--- src/rtl/scaled_event_counter.sv ---
`default_nettype none
// ============================================================================
//  Module   : scaled_event_counter
//  Purpose  : Prescaled up/down event counter. A prescaler divides clkin by
//             a selectable fast/slow ratio. Each prescaler wrap produces a
//             tick, toggles clkout and steps the main counter. A wrap strobe
//             flags a main-counter rollover.
//  Revision : 1.0  initial release
// ============================================================================
module scaled_event_counter #(
   parameter int WIDTH    = 8,
   parameter int PRE_W    = 7,
   parameter int DIV_SLOW = 100,
   parameter int DIV_FAST = 4
) (
   input  logic             clkin,
   input  logic             reset,
   input  logic             fast,
   input  logic             enable,
   input  logic             up,
   input  logic             load,
   input  logic [WIDTH-1:0] load_val,
   output logic             clkout,
   output logic             tick,
   output logic             wrap,
   output logic [WIDTH-1:0] counter,
   output logic [PRE_W-1:0] clkcounter
);

   // Terminal prescaler values (DIV-1) for each rate, plus unit increments
   localparam logic [PRE_W-1:0] c_last_slow = PRE_W'(DIV_SLOW - 1);
   localparam logic [PRE_W-1:0] c_last_fast = PRE_W'(DIV_FAST - 1);
   localparam logic [PRE_W-1:0] c_pre_one   = PRE_W'(1);
   localparam logic [WIDTH-1:0] c_cnt_one   = WIDTH'(1);

   logic             r_fast_q;        // registered rate select
   logic [PRE_W-1:0] w_last;          // terminal prescaler value at current rate
   logic             w_rate_chg;      // requested rate differs from active rate
   logic             w_period_end;    // this edge is a prescaler wrap event
   logic             w_advance;       // this edge increments the prescaler
   logic [WIDTH-1:0] w_counter_next;  // main counter after one step
   logic             w_rollover;      // stepping would cross the 0/all-ones seam

   // Decode what this edge does; load outranks a rate change, which outranks counting
   always_comb begin
      w_last       = r_fast_q ? c_last_fast : c_last_slow;
      w_rate_chg   = (fast != r_fast_q);
      w_period_end = 1'b0;
      w_advance    = 1'b0;
      if (!load && !w_rate_chg && enable) begin
         // ">=" rather than "==" so a stray value can never count past the period
         if (clkcounter >= w_last) begin
            w_period_end = 1'b1;
         end else begin
            w_advance = 1'b1;
         end
      end
   end

   // Next main-counter value and rollover detection for the current direction
   always_comb begin
      w_counter_next = counter;
      w_rollover     = 1'b0;
      if (up) begin
         w_counter_next = counter + c_cnt_one;
         w_rollover     = &counter;
      end else begin
         w_counter_next = counter - c_cnt_one;
         w_rollover     = (counter == '0);
      end
   end

   // Prescaler and active-rate register; load and rate change both restart the period
   always_ff @(posedge clkin or negedge reset) begin
      if (!reset) begin
         r_fast_q   <= 1'b0;
         clkcounter <= '0;
      end else if (load || w_rate_chg) begin
         r_fast_q   <= fast;
         clkcounter <= '0;
      end else if (w_period_end) begin
         clkcounter <= '0;
      end else if (w_advance) begin
         clkcounter <= clkcounter + c_pre_one;
      end
   end

   // Main counter and divided clock; load writes the counter but leaves clkout alone
   always_ff @(posedge clkin or negedge reset) begin
      if (!reset) begin
         counter <= '0;
         clkout  <= 1'b0;
      end else if (load) begin
         counter <= load_val;
      end else if (w_period_end) begin
         counter <= w_counter_next;
         clkout  <= ~clkout;
      end
   end

   // Single-cycle strobes aligned with the edge that updates counter and clkout
   always_ff @(posedge clkin or negedge reset) begin
      if (!reset) begin
         tick <= 1'b0;
         wrap <= 1'b0;
      end else begin
         tick <= w_period_end;
         wrap <= w_period_end & w_rollover;
      end
   end

endmodule
`default_nettype wire

--- config.mk ---
export PLATFORM = asap7
export DESIGN_NAME = scaled_event_counter
export DESIGN_NICKNAME = d
export VERILOG_FILES = /design/src/rtl/scaled_event_counter.sv
export SDC_FILE = /design/constraint.sdc
export NUM_CORES = 1
export LEC_CHECK = 0
export BUFFER_PORTS_ARGS = -buffer_cell BUFx2_ASAP7_75t_R
export CAP_MARGIN = 20
export CORE_MARGIN = 0.5
export CORE_UTILIZATION = 32
export CORNER = TC
export DETAILED_ROUTE_END_ITERATION = 16
export PLACE_DENSITY = 0.61
export REMOVE_ABC_BUFFERS = 1
export SETUP_SLACK_MARGIN = 40.0
export SYNTH_ARGS = -nofsm -noshare
export SYNTH_HDL_FRONTEND = slang
export SYNTH_SLANG_ARGS = --single-unit
--- constraint.sdc ---
# times in ps, capacitances in fF
create_clock -name clkin -period 254 [get_ports clkin]
set_input_delay 38.1 -clock clkin [delete_from_list [all_inputs] [get_ports clkin]]
set_output_delay 38.1 -clock clkin [all_outputs]
set_load 2 [all_outputs]
==> results.txt, run 1 <==
Post-DP Area: 25.5 um2
Die Span X: 8.63 um
Synth cell types: 36
Tcrit/Tclk final: 1.07
# nets final: 248
Post-synth top area share: 0.387
Routability cong.: 0.532
Ports: 32
# H-tree levels: 1
DP Wirelength: 317 um
Clock Skew: 4.58 ps
Cells after synthesis: 139
DR pass1 iterations: 4
Clk pin slew, worst setup/hold paths: 39 ps
Worst VDD drop: 1.67 mV
Residual DRC count: 0
Most frequent cells in the layout: 43 x BUFx3, 22 x BUFx2, 19 x DFFASRHQNx1, 19 x TIEHIx1, 15 x BUFx6f
Die Ht: 8.63 um
First-pass GRT wire length: 689 um
Top FF cell, synth: DFFASRHQNx1
Vias/cell: 5.80
Synth async-reset ratio: 1.00
Worst min path class: in -> reg
Root buffer cell: BUFx2
Worst setup path start: clkcounter[3]
Failing checks: negative setup slack
Clock group share of total power: 0.239
PwrDens: 6680 nW/um2
Fin area: 28.6 um2
Dominant cell type by area after synthesis: DFFASRHQNx1
Crit-path max FO: 5
Switching portion of total power: 0.370
Fmax achieved: 3690 MHz
Worst r2r src: clkcounter[3]
Bufs on Longest Clock Path: 2
Synth Warn #: 1
IO Port Bufs: 31
Sink Count: 19
CP Class: reg -> reg
Fin. Hold Viols: 0
CTS tree: done
Largest net degree at the start of global routing: 20
Max-slew violations: 0
Clock latency at the later pin of the worst-skew pair: 48 ps
LEAKAGE: 25.5 nW
Routed WL: 432 um
Crit path capture type: flip-flop
Core Rows: 28
Initial Util: 0.326
CP max stage cell: DFFASRHQNx1
Yosys reg bits: 19
Non-filler cells, final: 288
HP Start: fast
Final worst-path setup slack: -16.8 ps
Core area: 57.2 um2
Max-cap violations: 0
Seq/Total Area, Yosys: 0.387
Diode count: 0
Sequential share of power: 0.368
Total gr overflow: 0
CP dominant cell by count: OA211x2
End-of-flow core utilization: 0.501
CTS Buf Count: 3
Commonest non-fill, non-tap cell in the layout: BUFx3
Area of the die: 74.4 um2
Worst-Margin Slew: 86.4 ps
Share of cells above drive strength 1: 0.556
Minimum clock period: 271 ps
Vias after detailed routing: 1,670
DRT M2 WL: 160 um
RSZ-0062 raised after global routing: yes
Logic pwr share: 0.393
DRT antenna net count: 0
CP startpoint kind: flip-flop
Area growth, synth to finish: 53.8%
Number of setup violations in the final report: 13
Vias in the first global route: 1,626
Placed cell count: 268
Switching Power: 0.0000708 W
CP Data Required Time: 286 ps
Cell Chain, Critical Path: OA211x2 > OA211x2 > OR3x2 > BUFx6f > AOI21x1 > AO221x1
Netlist Area Pre-Place: 18.6 um2
Slowest stage delay, CP: 66 ps
Iter 0 DRT Violations: 17
Avg Inst Size Synth: 0.134 um2
Synth area leaders: DFFASRHQNx1 39%, INVx1 5.2%, XNOR2x2 4.3%
Pint: 0.000120 W
GRT Util Overall: 0.0716
Status: finished, violations left
Worst Path Arrival: 303 ps
Slew Limit Headroom: 0.730
DR WL/cell: 1.50 um
M4 WL: 39 um
M3 Routed Length: 226 um
-- registers in the layout, indices dropped and copies added (netlist names) --
signal	flops
counter	8
clkcounter	7
clkout	1
r_fast_q	1
tick	1
wrap	1
-- synth_stat cells (3+ instances only) --
| cell type | number |
|---|---|
| OA211x2 | 6 |
| AO21x1 | 8 |
| OR4x1 | 6 |
| OA22x2 | 3 |
| BUFx2 | 4 |
| OR3x1 | 4 |
| OR2x2 | 5 |
| AOI21x1 | 3 |
| DFFASRHQNx1 | 19 |
| INVx1 | 22 |
| AND3x1 | 5 |
| AND4x1 | 3 |
| AO32x1 | 4 |
| NOR2x1 | 8 |
| AO21x2 | 4 |
| NAND2x1 | 5 |
| XNOR2x2 | 5 |
| AND2x2 | 4 |
-- per-stage QoR --
step / setup WS [ps] / total power, W / TNS (ps) / hold WS (ps)
6_report: -16.8 / 0.000191 / -128 / 3.41
5_1_grt: -22.9 / 0.000198 / -202 / 0.999
4_1_cts: -14.3 / 0.000190 / -107 / 2.64
3_5_place_dp: -11.6 / 0.000133 / -63.1 / 46.5
3_3_place_gp: -9.76 / 0.000133 / -49.4 / 46.4
2_1_floorplan: -33.4 / 0.000106 / -289 / 16.9
-- path summary, 6_finish.rpt --
check                           depth (start not counted)             to  slack [ps]
worst min register to register                          1         clkout          76
min in group asynchronous                               2           tick           8
max in group asynchronous                               2  clkcounter[6]         220
worst max register to register                          6     counter[3]         -17
worst min-delay path                                    2       r_fast_q           3
worst max-delay path                                    6     counter[3]         -17
-- cell type report --
class	count	area, um2
Inverter	24	1.33
Clock inverter	1	0.0875
Multi-Input combinational cell	89	10.0
Timing Repair Buffer	77	7.33
Fill cell	328	28.5
Sequential cell	19	7.20
Tie cell	19	0.831
Tap cell	56	1.63
Clock buffer	3	0.219
-- power groups by stage --
stage | registers (W) | clock network [W] | logic [W]
after global routing | 0.0000709 | 0.0000489 | 0.0000783
after floorplan | 0.0000748 | 0 | 0.0000313
after global placement | 0.0000730 | 0 | 0.0000604
final | 0.0000704 | 0.0000457 | 0.0000752
after detailed placement | 0.0000731 | 0 | 0.0000604
after CTS | 0.0000710 | 0.0000471 | 0.0000717
-- kinds of logic after synthesis --
| group | count (synthesis) | synth area share |
|---|---|---|
| AO/OA/AOI/OAI | 35 | 0.218 |
| XOR/XNOR | 6 | 0.0517 |
| adder cells (fa/ha/maj) | 1 | 0.0110 |
| buffers and inverters | 30 | 0.0861 |
| flip-flops | 19 | 0.387 |
| other | 1 | 0.00235 |
| AND/OR/NAND/NOR | 47 | 0.244 |
-- critical path: cells and delay by family (launching register included) --
| kind | cells | cell delay [ps] |
|---|---|---|
| flops | 1 | 66 |
| compound gates | 4 | 116 |
| simple gates | 1 | 46 |
| buf+inv | 1 | 26 |
-- repair_timing --
item                                   CTS  global route
hold buffers                             2             0
gates cloned                             0             1
setup endpoints to repair               29            33
pin swaps                                5             5
endpoints found under the hold margin   20             0
setup buffers                           11             2
resized for setup                       29            21
-- layer usage --
layer  share of wire  track usage
M7                 0            0
M6                 0            0
M5             0.014       0.0131
M4             0.090       0.0169
M3              0.52        0.159
M2              0.37        0.154
Power figures use the tool's default switching activity.
==> run 2: changes to the inputs <==
==> constraint.sdc (replaced) <==
# times in ps, capacitances in fF
create_clock -name clkin -period 254 [get_ports clkin]
set_input_delay 50.8 -clock clkin [delete_from_list [all_inputs] [get_ports clkin]]
set_output_delay 50.8 -clock clkin [all_outputs]
set_load 2 [all_outputs]
==> results.txt, run 2 (synthesis results as in run 1) <==
Status: finished, violations left
Failing checks: negative setup slack
Clk pin slew, worst setup/hold paths: 33 ps
Most frequent cells in the layout: 55 x BUFx3, 22 x BUFx2, 19 x DFFASRHQNx1, 19 x TIEHIx1
Bufs on Longest Clock Path: 2
Slowest stage delay, CP: 67 ps
Worst min path class: in -> reg
Flop2flop setup slack: -13 ps
DR WL/cell: 1.46 um
Routability cong.: 0.523
Largest regs: counter x8, clkcounter x7
Crit-path max FO: 5
Core area: 57.2 um2
Fmax achieved: 3740 MHz
CTS tree: done
Root buffer cell: BUFx2
M4 WL: 35 um
# nets final: 255
Vias after detailed routing: 1,692
CP Data Required Time: 301 ps
GRT Util Overall: 0.0744
Fin area: 28.8 um2
Fin. Hold Viols: 0
CP max stage cell: DFFASRHQNx1
Largest net degree at the start of global routing: 20
CP startpoint kind: flip-flop
Clock latency at the later pin of the worst-skew pair: 48 ps
DR top layer: M5
Crit path capture type: flip-flop
First-pass GRT wire length: 710 um
DRT antenna net count: 0
Worst VDD drop: 1.89 mV
Core Rows: 28
Initial Util: 0.326
Area of the die: 74.4 um2
Number of setup violations in the final report: 15
PwrDens: 6590 nW/um2
DRT M2 WL: 165 um
Die Ht: 8.63 um
Max reg flops: 8
Crit path max-delay family: compound AO/OA/AOI/OAI gates
Residual DRC count: 0
Share of cells above drive strength 1: 0.565
# H-tree levels: 1
LEAKAGE: 26.3 nW
Vias/cell: 5.74
CTS Buf Count: 3
Clock Skew: 4.42 ps
Register with the most flip-flops: counter
CP bufs+invs: 1
Area growth, synth to finish: 54.7%
Tcrit/Tclk final: 1.05
DP Wirelength: 306 um
CP dominant cell by count: OA211x2
Final worst-path setup slack: -13.4 ps
Worst-Margin Slew: 87.9 ps
Post-CTS Hold Buffers: 0
Slew Limit Headroom: 0.725
Max-slew violations: 0
Vias in the first global route: 1,600
DR pass1 iterations: 3
Ports: 32
Commonest non-fill, non-tap cell in the layout: BUFx3
Post-DP Area: 25.5 um2
Routed WL: 432 um
Dpl ws: -10.6 ps
Cell Chain, Critical Path: OA211x2 > OA211x2 > OR3x2 > BUFx6f > AO21x1 > OA211x2
CP Class: reg -> reg
Minimum clock period: 267 ps
Total gr overflow: 0
Max-cap violations: 0
RSZ-0062 raised after global routing: yes
Iter 0 DRT Violations: 23
Sink Count: 19
IO Port Bufs: 31
Die Span X: 8.63 um
Worst Path Arrival: 314 ps
M3 Routed Length: 222 um
Diode count: 0
[run 2: cell count changes in the layout (fill, tap and decap cells not counted), sizes merged]
| cell | before | now |
|---|---|---|
| BUF | 80 | 88 |
| INV | 25 | 24 |
[run 2: per-stage QoR]
stage               TNS, ps   util  hold WS [ps]  total power (W)  std cells
floorplan              -289      -          29.6         0.000106        151
global placement      -58.7  0.445          59.0         0.000134        268
detailed placement    -75.3  0.445          59.2         0.000133        268
CTS                    -112  0.489         0.718         0.000186        288
global route           -226  0.504        0.0824         0.000196        295
finish                 -127  0.504          2.19         0.000190        295
[run 2: final cells by class]
| cell class | count | area, um2 |
|---|---|---|
| fill | 321 | 28.3 |
| multi-input combinational | 89 | 9.77 |
| timing repair buffer | 84 | 7.73 |
| sequential | 19 | 7.20 |
| tap | 56 | 1.63 |
| inverter | 24 | 1.36 |
| tie | 19 | 0.831 |
| clock buffer | 4 | 0.292 |
[run 2: worst reg2reg max path, stage delays in order (launching register included)]
cell,delay [ps]
DFFASRHQNx1,67
OA211x2,41
OA211x2,37
OR3x2,43
BUFx6f,23
AO21x1,20
OA211x2,36
[run 2: where the power goes]
part           total (W)  switching [W]  internal [W]
combinational  0.0000747      0.0000340     0.0000406
clock          0.0000451      0.0000290     0.0000161
sequential     0.0000701     0.00000520     0.0000649
[run 2: path summary, 6_finish.rpt]
| kind | from | endpoint | cells after the start |
|---|---|---|---|
| worst max-delay path | clkcounter[4] | clkcounter[0] | 6 |
| worst min-delay path | fast | r_fast_q | 1 |
| worst max register to register | clkcounter[4] | clkcounter[0] | 6 |
| worst min register to register | clkout | clkout | 1 |
| max in group asynchronous | reset | clkcounter[1] | 1 |
| min in group asynchronous | reset | clkout | 1 |
[run 2: what timing repair did]
item                                    in CTS  in global routing
gates resized for setup                     36                  7
cloned                                       0                  1
endpoints found under the setup margin      33                 32
setup buffers                               16                  6
pin swaps                                    3                  3
[run 2: routing by layer]
layer	global-route usage	up-vias
M7	0	-
M6	0	0
M5	0.0137	0
M4	0.0213	13
M3	0.159	84
M2	0.164	929
M1	-	666
==> run 3: changes to the inputs <==
- CORE_ASPECT_RATIO: not set -> 1.1
- CORE_MARGIN: 0.5 -> 1.5
- GPL_TIMING_DRIVEN: not set -> 0
==> results.txt, run 3 (synthesis results as in run 1) <==
Status: finished, violations left
Failing checks: negative setup slack
Ports: 32
Cell Chain, Critical Path: OA211x2 > OA211x2 > OR3x2 > BUFx6f > AO21x1 > OA211x2
Clk pin slew, worst setup/hold paths: 35 ps
Critical path depth in cells: 6
Clock Skew: 4.33 ps
Root buffer cell: BUFx2
R2R cell count: 6
Die Ht: 11.0 um
Worst Path Arrival: 317 ps
Total gr overflow: 0
Commonest non-fill, non-tap cell in the layout: BUFx3
Diode count: 0
Worst r2r src: clkcounter[3]
Hold Slack: 6.70 ps
Clock group share of total power: 0.290
Tcrit/Tclk final: 1.07
Crit-path max FO: 5
CTS Buf Count: 3
Core Rows: 29
Minimum clock period: 272 ps
First-pass GRT wire length: 746 um
Core area: 56.7 um2
Flop2flop setup slack: -18 ps
RSZ-0062 raised after global routing: yes
Switching portion of total power: 0.341
DR pass1 iterations: 4
Clock latency at the later pin of the worst-skew pair: 47 ps
Switching Power: 0.0000683 W
DR WL/cell: 1.58 um
# H-tree levels: 1
Register with the most flip-flops: counter
Total power: 0.000200 W
Area of the die: 113 um2
Largest regs: counter x8, clkcounter x7
CP dominant cell by count: OA211x2
Slowest stage delay, CP: 66 ps
GRT Util Overall: 0.0499
PwrDens: 7000 nW/um2
Sum Neg Setup Slack: -190 ps
Max reg flops: 8
CP Data Required Time: 299 ps
Sink Count: 19
Vias in the first global route: 1,616
DRT antenna net count: 0
Worst setup path start: clkcounter[3]
Share of cells above drive strength 1: 0.543
DP Wirelength: 304 um
Routability cong.: 0.524
Worst Setup EP: clkcounter[0]
Fin. Hold Viols: 0
Most frequent cells in the layout: 39 x BUFx3, 21 x BUFx2, 19 x DFFASRHQNx1, 19 x TIEHIx1, 18 x BUFx6f
Worst min path class: in -> async
Sequential share of power: 0.348
Worst r2r dst: clkcounter[0]
Vias after detailed routing: 1,657
Dpl ws: -57.8 ps
Iter 0 DRT Violations: 37
Worst-Margin Slew: 86.5 ps
Crit path max-delay family: compound AO/OA/AOI/OAI gates
Logic pwr share: 0.362
Fmax achieved: 3670 MHz
CP bufs+invs: 1
CP Class: reg -> reg
Final worst-path setup slack: -18.1 ps
# nets final: 246
Slew Limit Headroom: 0.730
Vias/cell: 5.75
Residual DRC count: 0
Worst VDD drop: 1.85 mV
Die Span X: 10.3 um
CTS tree: done
Area growth, synth to finish: 53.7%
Bufs on Longest Clock Path: 2
Initial Util: 0.329
Pint: 0.000132 W
Max-slew violations: 0
Crit path capture type: flip-flop
Fillcell total: 323
CP startpoint kind: flip-flop
Max-cap violations: 0
Largest net degree at the start of global routing: 20
Routed WL: 456 um
IO Port Bufs: 31
LEAKAGE: 26.6 nW
Number of setup violations in the final report: 16
CP max stage cell: DFFASRHQNx1
==> run 3: cell count changes in the layout (fill, tap and decap cells not counted), moves of 3 or more <==
cell | before | now
BUFx3 | 55 | 39
BUFx6f | 11 | 18
INVx2 | 11 | 8
INVx3 | 2 | 5
==> run 3: stage by stage <==
| step | area, um2 | util | instances |
|---|---|---|---|
| floorplan | 18.9 | - | 151 |
| global placement | 22.8 | 0.403 | 240 |
| detailed placement | 22.8 | 0.403 | 240 |
| CTS | 28.0 | 0.494 | 283 |
| global route | 28.6 | 0.505 | 288 |
| finish | 28.6 | 0.505 | 288 |
==> run 3: cell type report <==
| type | count | area, um2 | area share |
|---|---|---|---|
| tie cells | 19 | 0.831 | 0.0290 |
| repair buffers | 75 | 7.35 | 0.257 |
| well taps | 58 | 1.69 | 0.0591 |
| multi-input cells | 89 | 9.77 | 0.341 |
| clock buffers | 4 | 0.423 | 0.0148 |
| inverters | 24 | 1.36 | 0.0474 |
| flip-flops and latches | 19 | 7.20 | 0.252 |
==> run 3: worst reg2reg max path, stage by stage, from the launching register on <==
cell         delay (ps)
DFFASRHQNx1          66
OA211x2              42
OA211x2              37
OR3x2                45
BUFx6f               24
AO21x1               20
OA211x2              36
==> run 3: metal layers <==
metal  up-vias  part of all wire  track usage  wire length, um
M1         648                 -            -                -
M2         914              0.40        0.107              181
M3          85              0.49        0.102              225
M4          10             0.090       0.0205               41
M5           0             0.018       0.0113                8
M6           0                 0            0                0
M7           -                 0            0                0
==> run 3: how the worst min path moves through the flow <==
stage	from	to	slack [ps]	depth (start not counted)
finish	reset	counter[7]	7	1
CTS	fast	r_fast_q	2	1
global route	reset	counter[7]	5	1
detailed placement	fast	r_fast_q	60	1
global placement	fast	r_fast_q	59	1
floorplan	reset	clkcounter[0]	30	0
==> run 3: power by group through the flow <==
stage	logic (W)	registers [W]	clock network, W
5_1_grt	0.0000757	0.0000701	0.0000620
2_1_floorplan	0.0000313	0.0000748	0
6_report	0.0000725	0.0000697	0.0000581
4_1_cts	0.0000701	0.0000700	0.0000585
3_5_place_dp	0.0000456	0.0000760	0
3_3_place_gp	0.0000456	0.0000760	0
==> run 3: what timing repair did <==
item	4_1_cts	5_1_grt
gates resized for setup	43	8
pin swaps	7	2
hold buffers	0	1
hold endpoints to repair	0	1
endpoints found under the setup margin	32	32
setup buffers	39	4
